--- src/rtl/pm_wb_arbiter.sv ---
// Three-master Wishbone arbiter in front of the power_manager register slave.
// Ports: wb_clk_i/wb_rst_n_i; m_* master side (bit/slice k = master k);
//        s_* slave side; grant_o/grant_valid_o owner; timeout_count_o aborts.
module pm_wb_arbiter #(
  parameter logic [15:0] TIMEOUT     = 16'd1023,
  parameter bit          PRIORITY_M2 = 1'b0
) (
  input  logic        wb_clk_i,
  input  logic        wb_rst_n_i,
  input  logic [2:0]  m_cyc_i,
  input  logic [2:0]  m_stb_i,
  input  logic [2:0]  m_we_i,
  input  logic [47:0] m_adr_i,
  input  logic [47:0] m_dat_i,
  output logic [15:0] m_dat_o,
  output logic [2:0]  m_ack_o,
  output logic [2:0]  m_err_o,
  output logic        s_cyc_o,
  output logic        s_stb_o,
  output logic        s_we_o,
  output logic [15:0] s_adr_o,
  output logic [15:0] s_dat_o,
  input  logic [15:0] s_dat_i,
  input  logic        s_ack_i,
  output logic [1:0]  grant_o,
  output logic        grant_valid_o,
  output logic [7:0]  timeout_count_o
);

  typedef enum logic [1:0] {
    S_IDLE,
    S_OWNED,
    S_ABORT
  } state_t;

  state_t      r_state;
  logic [1:0]  r_grant;
  logic        r_gv;
  logic [1:0]  r_last;
  logic [15:0] r_tcnt;
  logic [7:0]  r_tocnt;

  logic [1:0]  w_p1;
  logic [1:0]  w_p2;
  logic [1:0]  w_win;
  logic        w_cyc;
  logic        w_stb;
  logic        w_we;
  logic [15:0] w_adr;
  logic [15:0] w_dat;
  logic        w_owned;
  logic        w_stall;
  logic [15:0] w_tnext;

  // Round-robin search order: last+1, last+2, last (mod 3).
  always_comb begin
    w_p1  = (r_last == 2'd2) ? 2'd0 : r_last + 2'd1;
    w_p2  = (w_p1 == 2'd2) ? 2'd0 : w_p1 + 2'd1;
    w_win = r_last;
    if (m_cyc_i[w_p1])
      w_win = w_p1;
    else if (m_cyc_i[w_p2])
      w_win = w_p2;
    if (PRIORITY_M2 && m_cyc_i[2])
      w_win = 2'd2;
  end

  always_comb begin
    w_cyc = m_cyc_i[0];
    w_stb = m_stb_i[0];
    w_we  = m_we_i[0];
    w_adr = m_adr_i[15:0];
    w_dat = m_dat_i[15:0];
    unique case (r_grant)
      2'd1: begin
        w_cyc = m_cyc_i[1];
        w_stb = m_stb_i[1];
        w_we  = m_we_i[1];
        w_adr = m_adr_i[31:16];
        w_dat = m_dat_i[31:16];
      end
      2'd2: begin
        w_cyc = m_cyc_i[2];
        w_stb = m_stb_i[2];
        w_we  = m_we_i[2];
        w_adr = m_adr_i[47:32];
        w_dat = m_dat_i[47:32];
      end
      default: ;
    endcase
  end

  assign w_owned = (r_state == S_OWNED);
  assign w_stall = w_stb & ~s_ack_i;
  assign w_tnext = r_tcnt + 16'd1;

  assign s_cyc_o = w_owned & w_cyc;
  assign s_stb_o = w_owned & w_stb;
  assign s_we_o  = w_owned & w_we;
  assign s_adr_o = w_adr;
  assign s_dat_o = w_dat;
  assign m_dat_o = s_dat_i;

  // Ack only reaches the owner; acks outside OWNED are dropped.
  assign m_ack_o = w_owned ? (3'(s_ack_i) << r_grant) : 3'b000;
  assign m_err_o = (r_state == S_ABORT) ? (3'b001 << r_grant) : 3'b000;

  assign grant_o         = r_grant;
  assign grant_valid_o   = r_gv;
  assign timeout_count_o = r_tocnt;

  always_ff @(posedge wb_clk_i) begin
    if (!wb_rst_n_i) begin
      r_state <= S_IDLE;
      r_grant <= 2'd0;
      r_gv    <= 1'b0;
      r_last  <= 2'd2;
      r_tcnt  <= 16'd0;
      r_tocnt <= 8'd0;
    end else begin
      unique case (r_state)
        S_IDLE: begin
          r_tcnt <= 16'd0;
          if (|m_cyc_i) begin
            r_state <= S_OWNED;
            r_grant <= w_win;
            r_gv    <= 1'b1;
          end
        end
        S_OWNED: begin
          if (!w_cyc) begin
            r_state <= S_IDLE;
            r_gv    <= 1'b0;
            r_last  <= r_grant;
            r_tcnt  <= 16'd0;
          end else if (w_stall) begin
            r_tcnt <= w_tnext;
            if (w_tnext == TIMEOUT) begin
              r_state <= S_ABORT;
              if (r_tocnt != 8'hFF)
                r_tocnt <= r_tocnt + 8'd1;
            end
          end else begin
            r_tcnt <= 16'd0;
          end
        end
        S_ABORT: begin
          r_state <= S_IDLE;
          r_gv    <= 1'b0;
          r_last  <= r_grant;
          r_tcnt  <= 16'd0;
        end
        default: r_state <= S_IDLE;
      endcase
    end
  end

endmodule

--- config.mk ---
export PLATFORM = ihp-sg13g2
export DESIGN_NAME = pm_wb_arbiter
export DESIGN_NICKNAME = d
export VERILOG_FILES = /design/src/rtl/pm_wb_arbiter.sv
export SDC_FILE = /design/constraint.sdc
export NUM_CORES = 1
export LEC_CHECK = 0
export BUFFER_PORTS_ARGS = -buffer_cell sg13g2_buf_2
export CORE_MARGIN = 20
export CORE_UTILIZATION = 52
export DETAILED_ROUTE_END_ITERATION = 10
export PLACE_DENSITY = 0.95
export SLEW_MARGIN = 20
export SYNTH_ARGS = -nofsm -noshare
export SYNTH_HDL_FRONTEND = slang
export SYNTH_SLANG_ARGS = --single-unit
--- constraint.sdc ---
create_clock -name wb_clk_i -period 3.8 [get_ports wb_clk_i]
set_clock_uncertainty 0.2 [all_clocks]
set_input_delay 0.38 -clock wb_clk_i [delete_from_list [all_inputs] [get_ports wb_clk_i]]
set_output_delay 0.38 -clock wb_clk_i [all_outputs]
set_load 0.02 [all_outputs]
--- ihp-sg13g2_excerpts/config.mk ---
# From ihp-sg13g2/config.mk (excerpt)
# A value set with ?= is a default, which the design's own settings replace.
export DONT_USE_CELLS += \
sg13g2_lgcp_1 \
sg13g2_sighold \
sg13g2_slgcp_1 \
sg13g2_dfrbp_2
export MIN_ROUTING_LAYER    ?= Metal2
export MAX_ROUTING_LAYER    ?= Metal5
--- ihp-sg13g2_excerpts/tech.lef ---
# From ihp-sg13g2/lef/sg13g2_tech.lef (excerpt)
LAYER Metal2
  TYPE ROUTING ;
  DIRECTION VERTICAL ;
  PITCH 0.48 ;
  WIDTH 0.20 ;
END Metal2
LAYER Metal3
  TYPE ROUTING ;
  DIRECTION HORIZONTAL ;
  PITCH 0.42 ;
  WIDTH 0.20 ;
END Metal3
LAYER Metal4
  TYPE ROUTING ;
  DIRECTION VERTICAL ;
  PITCH 0.48 ;
  WIDTH 0.20 ;
END Metal4
LAYER Metal5
  TYPE ROUTING ;
  DIRECTION HORIZONTAL ;
  PITCH 0.42 ;
  WIDTH 0.20 ;
END Metal5
# From ihp-sg13g2/lef/sg13g2_stdcell.lef (excerpt)
SITE CoreSite
  CLASS CORE ;
  SIZE 0.48 BY 3.78 ;
END CoreSite
--- ihp-sg13g2_excerpts/setRC.tcl ---
# From ihp-sg13g2/setRC.tcl (excerpt)
# kohm/um and pF/um, for estimates until the routed wires are extracted.
set_layer_rc -layer Metal2 -resistance 2.53519E-03 -capacitance 1.69121E-04
set_layer_rc -layer Metal3 -resistance 1.54329E-03 -capacitance 1.82832E-04
set_layer_rc -layer Metal4 -resistance 6.31424E-04 -capacitance 1.66454E-04
set_layer_rc -layer Metal5 -resistance 6.84051E-04 -capacitance 8.57431E-05
set_wire_rc -signal -resistance 2.07259E-03 -capacitance 1.73072E-04
set_wire_rc -clock -resistance 2.48603E-03 -capacitance 1.44812E-04
--- ihp-sg13g2_excerpts/cells.lib ---
/* Excerpt of the cell library that the flow read, with its values unchanged. Cells: for some kinds
   of gate, the type with the most total area after synthesis. It also covers part of the worst
   setup path after synthesis. Some of that path's arcs have their delay table, with only the index
   points near the path's slews and loads. Where several tables fit an arc's edges, the slowest sets
   its delay; tables that set no delay on this path are left out. Other cells, attributes and tables
   are omitted. */
/* ihp-sg13g2/lib/sg13g2_stdcell_typ_1p20V_25C.lib */
library (sg13g2_stdcell_typ_1p20V_25C) {
  delay_model : table_lookup;
  capacitive_load_unit (1,pf);
  leakage_power_unit : "1pW";
  time_unit : "1ns";
  voltage_unit : "1V";
  nom_temperature : 25;
  nom_voltage : 1.2;
  operating_conditions (sg13g2_stdcell_typ_1p20V_25C) {
    process : 1;
    temperature : 25;
    voltage : 1.2;
  }
  lu_table_template (TIMING_DELAY_7x7ds1) {
    variable_1 : input_net_transition;
    variable_2 : total_output_net_capacitance;
  }
  cell (sg13g2_a21oi_1) {
    area : 9.072;
    cell_leakage_power : 114.477;
    pin (Y) {
      direction : "output";
      function : "!((A1*A2)+B1)";
      max_capacitance : 0.3;
      timing () {
        related_pin : "B1";
        timing_sense : negative_unate;
        timing_type : combinational;
        when : "(A1 * !A2)";
        cell_fall (TIMING_DELAY_7x7ds1) {
          index_1 ("0.0186, 0.0966");
          index_2 ("0.001, 0.0234, 0.039");
          values ( \
            "0.0222611, 0.0743531, 0.10908", \
            "0.0440485, 0.120523, 0.158282" \
          );
        }
      }
    }
    pin (A1) {
      direction : "input";
      capacitance : 0.00301392;
    }
    pin (A2) {
      direction : "input";
      capacitance : 0.00304949;
    }
    pin (B1) {
      direction : "input";
      capacitance : 0.00287829;
    }
  }
  cell (sg13g2_buf_1) {
    area : 7.2576;
    pin (X) {
      direction : "output";
      function : "A";
      max_capacitance : 0.3;
      timing () {
        related_pin : "A";
        timing_sense : positive_unate;
        timing_type : combinational;
        cell_rise (TIMING_DELAY_7x7ds1) {
          index_1 ("0.0186, 0.0966, 0.174");
          index_2 ("0.0234, 0.039, 0.0648");
          values ( \
            "0.115315, 0.158891, 0.230819", \
            "0.149228, 0.192875, 0.26469", \
            "0.170779, 0.214343, 0.286279" \
          );
        }
      }
    }
    pin (A) {
      direction : "input";
      capacitance : 0.00226339;
    }
  }
  cell (sg13g2_dfrbpq_1) {
    area : 48.9888;
    cell_leakage_power : 510.516;
    pin (Q) {
      direction : "output";
      function : "IQ";
      max_capacitance : 0.3;
      timing () {
        related_pin : "CLK";
        timing_sense : non_unate;
        timing_type : rising_edge;
        cell_rise (TIMING_DELAY_7x7ds1) {
          index_1 ("0.0186, 0.0966");
          index_2 ("0.0234, 0.039");
          values ( \
            "0.221556, 0.264872", \
            "0.259702, 0.303134" \
          );
        }
      }
    }
    pin (CLK) {
      direction : "input";
      capacitance : 0.00276968;
    }
    pin (D) {
      direction : "input";
      capacitance : 0.00141962;
    }
    pin (RESET_B) {
      direction : "input";
      capacitance : 0.00508666;
    }
    ff (IQ,IQN) {
      clear : "RESET_B'";
      clocked_on : "CLK";
      next_state : "D";
    }
  }
  cell (sg13g2_mux2_1) {
    area : 18.144;
    cell_leakage_power : 246.339;
    pin (X) {
      direction : "output";
      function : "(!S*A0)+(S*A1)";
      max_capacitance : 0.3;
    }
    pin (A0) {
      direction : "input";
      capacitance : 0.00278055;
    }
    pin (A1) {
      direction : "input";
      capacitance : 0.00288461;
    }
    pin (S) {
      direction : "input";
      capacitance : 0.00505031;
    }
  }
  cell (sg13g2_nand2_1) {
    area : 7.2576;
    pin (Y) {
      direction : "output";
      function : "!(A*B)";
      max_capacitance : 0.3;
      timing () {
        related_pin : "A";
        timing_sense : negative_unate;
        timing_type : combinational;
        cell_fall (TIMING_DELAY_7x7ds1) {
          index_1 ("0.0966, 0.174, 0.3294");
          index_2 ("0.001, 0.0234, 0.039");
          values ( \
            "0.0529312, 0.165599, 0.230177", \
            "0.0657727, 0.201198, 0.27019", \
            "0.083334, 0.257155, 0.338092" \
          );
        }
      }
    }
    pin (A) {
      direction : "input";
      capacitance : 0.00288593;
    }
    pin (B) {
      direction : "input";
      capacitance : 0.00297812;
    }
  }
  cell (sg13g2_nor2_1) {
    area : 7.2576;
    cell_leakage_power : 82.9235;
    pin (Y) {
      direction : "output";
      function : "!(A+B)";
      max_capacitance : 0.3;
      timing () {
        related_pin : "B";
        timing_sense : negative_unate;
        timing_type : combinational;
        cell_rise (TIMING_DELAY_7x7ds1) {
          index_1 ("0.0186, 0.0966");
          index_2 ("0.001, 0.0234");
          values ( \
            "0.0354437, 0.167884", \
            "0.0583183, 0.203188" \
          );
        }
      }
    }
    pin (A) {
      direction : "input";
      capacitance : 0.00304068;
    }
    pin (B) {
      direction : "input";
      capacitance : 0.00291906;
    }
  }
  cell (sg13g2_o21ai_1) {
    area : 9.072;
    cell_leakage_power : 126.64;
    pin (Y) {
      direction : "output";
      function : "!((A1+A2)*B1)";
      max_capacitance : 0.3;
    }
    pin (A1) {
      direction : "input";
      capacitance : 0.00337155;
    }
    pin (A2) {
      direction : "input";
      capacitance : 0.0033406;
    }
    pin (B1) {
      direction : "input";
      capacitance : 0.00320963;
    }
  }
}
* Word level (Yosys, flattened, before mapping)
Index checks and enable logic that the tools add are counted.
Word-level totals: register bits 31, word-level logic and storage cells 70, input port bits 124, output and inout bits 68
Operators by class: multiplexer cells 28, $add $sub $neg 4, magnitude comparators 2, reductions and logical operators 11, shift operators 2, equal/unequal tests 12, bitwise gates (word level) 5
Operators with widths (number):
- $pmux 16 s2 | 3
- $mux 16 | 2
- $mux 2 | 9
- $add 16x1->16 const B | 1
- $eq 16x10->1 const B | 1
- $add 8x1->8 const B | 1
- $eq 2x2->1 const B | 4
- $ne 8x8->1 const B | 1
- $pmux 2 s2 | 2
- $lt 2x3->1 const B | 2
- $mux 3 | 2
- $ne 3x2->1 const B | 2
- $pmux 1 s2 | 3
- $reduce_and 3->1 | 2
- $reduce_and 5->1 | 1
- $add 2x1->2 const B | 2
- $and 1x1->1 | 4
- $bmux 1 s2 | 2
- $eq 2x1->1 const B | 2
- $mux 1 | 4
- $ne 2x2->1 const B | 2
- $reduce_and 2->1 | 2
- $reduce_bool 2->1 | 2
- $pmux 1 s3 | 1
- other kinds (7) | 7

* Longest topological paths before layout
depth in word-level cells 8, mapped depth 9, mapped depth without buffers 6

* Worst setup path after synthesis
No wires, ideal clock.
kind register -> output, start point reg r_grant[0], in the netlist grant_o[0], end point out s_we_o, cell stages (with the launch flop) 8, required time 3.220 ns, path slack 2.212 ns, data arrival time 1.008 ns, buffers on the path 3, path through dfrbpq_1 -> buf_8 -> buf_1 -> buf_1 -> nand2_1 -> a21oi_1 -> a21oi_1 -> nor2_1
On the way: word-level cells in the longest chain between the ends 3, elaborated cells on any way between the ends 4, those cells by class eq/ne: 2; mux: 1; bitwise: 1
RTL lines:
- start, declared | RTL line 37 | logic [1:0] r_grant;
- start signal, assigned | RTL line 126 | r_grant <= w_win;
- $eq 2x2->1 or $eq 2x1->1 (tied branches) | RTL line 74 | unique case (r_grant)
- $pmux 1 s2 * | RTL line 74
- $and 1x1->1 * | RTL line 99 | assign s_we_o = w_owned & w_we;
- end, declared | RTL line 20 | output logic s_we_o,
Mark *: on every way between the ends. The rest lies on a longest branch, timed or not.

* Worst setup path after layout
start point reg r_grant[0], in the netlist grant_o[0], end point out s_adr_o[12]
On the way: word-level cells in the longest chain between the ends 2, elaborated cells on any way between the ends 3, those cells by class eq/ne: 2; mux: 1
RTL lines:
- $eq 2x2->1 or $eq 2x1->1 (tied branches) | RTL line 74
- $pmux 16 s2 * | RTL line 74
- end, declared | RTL line 21 | output logic [15:0] s_adr_o,
Marks and branches as above.

* Cells and area after synthesis, for the excerpt's cell types
Instances and area:
- dfrbpq_1 | number 31, total area 1518.7 µm²
- mux2_1 | number 41, total area 743.9 µm²
- a21oi_1 | number 59, total area 535.2 µm²
- o21ai_1 | number 51, total area 462.7 µm²
- nor2_1 | number 54, total area 391.9 µm²
- buf_1 | number 39, total area 283.0 µm²
- nand2_1 | number 20, total area 145.2 µm²
- types not in the excerpt (25) | number 138, total area 1413.3 µm²
- total | number 433, total area 5493.9 µm²

* Worst setup path after synthesis, arc by arc
No wires, ideal clock.
Launch: kind register -> output, clock arrival at the launching flip-flop 0.0000 ns
Arc by arc:
- dfrbpq_1 | arc CLK->Q, transitions rise->rise, input transition 0.0000 ns, fanout 2, load 0.0287 pF, cell delay 0.2272 ns, arrival at the output 0.2272 ns
- buf_8 | arc A->X, transitions rise->rise, input transition 0.1244 ns, fanout 8, load 0.0296 pF, cell delay 0.1140 ns, arrival at the output 0.3412 ns
- buf_1 | arc A->X, transitions rise->rise, input transition 0.0329 ns, fanout 10, load 0.0292 pF, cell delay 0.1376 ns, arrival at the output 0.4788 ns
- buf_1 | arc A->X, transitions rise->rise, input transition 0.1269 ns, fanout 10, load 0.0332 pF, cell delay 0.1850 ns, arrival at the output 0.6638 ns
- nand2_1 | arc A->Y, transitions rise->fall, input transition 0.1436 ns, fanout 1, load 0.0030 pF, cell delay 0.0722 ns, arrival at the output 0.7360 ns
- a21oi_1 | arc A1->Y, transitions fall->rise, input transition 0.0523 ns, fanout 1, load 0.0030 pF, cell delay 0.0698 ns, arrival at the output 0.8058 ns
- a21oi_1 | arc B1->Y, transitions rise->fall, input transition 0.0572 ns, fanout 1, load 0.0028 pF, cell delay 0.0383 ns, arrival at the output 0.8441 ns
- nor2_1 | arc B->Y, transitions fall->rise, input transition 0.0569 ns, fanout 1, load 0.0200 pF, cell delay 0.1642 ns, arrival at the output 1.0083 ns
At the end point: data arrival time 1.0083 ns, required time 3.2200 ns, path slack 2.2117 ns

==> flow_summary.yaml <==
status:
  status: "finished, final reports clean"
sta:
  drv_fanout: 0
  drv_slew: 0
  setup_ws_ps: 1420
  final.period_utilization: 0.627
  finalHoldWorstSlack_ps: 115
  max_slew.worst_pin.slew_ps: 410
  slew_headroom: 0.837
  fin_setup_tns_ps: 0
  setup_viol: 0
  post-route-min-period_ps: 2380
  max_freq_ghz: 0.420
  rsz0062_at_grt: "no"
  final_hold_viol_count: 0
worst_setup_path:
  cp.required_ps: 3220
  cp_num_cells: 9
  crit_type: "reg -> out"
  start_kind: "flip-flop"
  crit_chain: "buf_1 -> buf_1 -> buf_1 -> buf_1 -> buf_1 -> mux2_1 -> nor2_1 -> a21oi_1 -> buf_2"
  path_delay_family: "buffers and inverters"
  cp_common_cell: "buf_1"
  r2r_cells: 6
  critPathArrivalTime_ps: 1800
  cp_num_buf_inv: 6
  cp_max_fo: 8
  end_kind: "primary output"
  slowest_delay_ps: 260
  cp_slowest_cell: "dfrbpq_1"
pwr:
  ir_drop_mv: 1.37
  pwr-share-comb: 0.279
  power_density_mw_per_mm2: 119
  power_frac_seq: 0.530
  p_leak_nw: 226
  swShare: 0.240
  net-switching-power_uw: 203
  clock_power_share: 0.191
  p_int_uw: 643
clock_network:
  clock-root-buffer: "buf_4"
  holdBufCountCts: 0
  cts_tree: "done"
  numClockSinks: 31
  numCtsBuffers: 9
  insertion_delay_ps: 220
  htree_levels: 3
  post_cts_resize_count: 0
  cts_setup_buffers: 0
  cts_buffer_depth: 2
  clk_pin_slew_ps: 40
logic_synthesis:
  netlist_instances: 433
  yosysTopAreaCell: "dfrbpq_1"
  synthTopCellsByCount: "a21oi_1, nor2_1, o21ai_1, mux2_1"
  seq_area_frac_synth: 0.276
  yosys_most_used_dff: "dfrbpq_1"
  synth_cell_types: 32
  ys_warn_count: 1
  yosys.cell_count.top_type: "a21oi_1"
  ys_ff_latch: 31
  synthTopCellsByArea: "dfrbpq_1, mux2_1, a21oi_1"
  synth_top_area_share: 0.276
  syn_area_per_cell_sq_um: 12.7
  synthesis.area_sq_mm: 0.00549
global_route:
  grt_max_degree: 9
  grt_pass1_wl_microns: 22500
  overflow: 0
  grt_pass1_vias: 3286
  track_usage: 0.0980
  antenna_found_initial: 0
worst_hold_path:
  hold_path_class: "reg -> reg"
  whs_path_depth: 2
drt:
  drc: 0
  drtIter0Drc: 221
  wl_per_cell_microns: 25.0
  drt-total-wl_microns: 15400
  via_count: 3654
  drt_first_pass_iters: 5
  routed_via_density: 5.93
  ant_nets: 0
floorplan:
  die_y_microns: 143
  rows: 26
  nWellTaps: 0
  die-area_sq_mm: 0.0204
  coreArea_sq_mm: 0.0100
  die_w_microns: 143
  start_util: 0.547
  ioPinCount: 192
flow_run:
  cap_violations: 0
layout:
  area_growth_pct: 29.0
  drive_above_1_share: 0.279
  final_area_sq_mm: 0.00709
  diodes: 0
  nets: 741
  fin_cells: 616
placement:
  place_ws_ps: 1680
  io_buffer_count: 159
  placed_cells: 606
  place_congestion: 0.531
  place_area_sq_mm: 0.00695
  post-dp-hpwl_microns: 13200
==> cells in the final DEF (no fill, tap or decap), types with 6 or more instances in the layout <==
master and n:
a21oi_1 59, nand2b_1 39, nor3_1 8, nand2_1 20
buf_4 9, buf_2 159, inv_1 14, nor2_1 54
mux2_1 41, buf_1 35, nand3_1 13, nand4_1 8
or3_1 6, dfrbpq_1 31, tiehi 31, and2_1 9
o21ai_1 51
==> through the flow <==
step                total power [mW]  utilization
floorplan                      0.598            -
global placement               0.676        0.692
detailed placement             0.685        0.692
CTS                            0.847        0.705
global route                   0.878        0.705
finish                         0.846        0.705
==> routing by layer <==
metal	vias up	GRT usage	wire (microns)
Metal1	1840	-	-
Metal5	-	0	0
Metal3	162	0.146	6990
Metal4	0	0.000464	621
Metal2	1652	0.259	7800
==> registers in the layout, indices dropped and copies added (netlist names) <==
| signal | cells |
|---|---|
| grant_valid_o | 1 |
| grant_o | 2 |
| r_state | 2 |
| timeout_count_o | 8 |
| r_tcnt | 16 |
| r_last | 2 |
==> path summary, 6_finish.rpt <==
check                     start                  to  slack (ps)
hold reg to reg   grant_valid_o       grant_valid_o         110
setup / recovery     grant_o[0]         s_adr_o[12]        1420
hold / removal    grant_valid_o       grant_valid_o         110
setup reg to reg     grant_o[0]  timeout_count_o[5]        1940
==> worst min-delay path, stage by stage, from the launching register on <==
cell and delay, ps:
dfrbpq_1 180, a21oi_1 70, nor2_1 40
==> power groups by stage <==
stage / logic (mW) / registers (mW) / clock network, mW
finish: 0.236 / 0.448 / 0.162
global route: 0.253 / 0.448 / 0.177
CTS: 0.233 / 0.448 / 0.165
detailed placement: 0.232 / 0.453 / 0
global placement: 0.223 / 0.453 / 0
floorplan: 0.145 / 0.453 / 0
==> logic make-up (layout without fill, tap and decap cells) <==
logic type,after synthesis,in the layout,synth area share
AND/OR/NAND/NOR,174,174,0.281
AO/OA/AOI/OAI,120,120,0.204
buffers and inverters,64,217,0.0958
multiplexers,42,42,0.139
flip-flops,31,31,0.276
other,1,31,0.00132
XOR/XNOR,1,1,0.00264
==> area by class of cell <==
type,count,area [sq um]
Timing Repair Buffer,194,1700
Clock inverter,1,5.44
Clock buffer,9,131
Sequential cell,31,1520
Tie cell,31,225
Fill cell,496,2960
Multi-Input combinational cell,337,3440
Inverter,13,70.8
No activity file was read; power rests on OpenSTA's default activity.
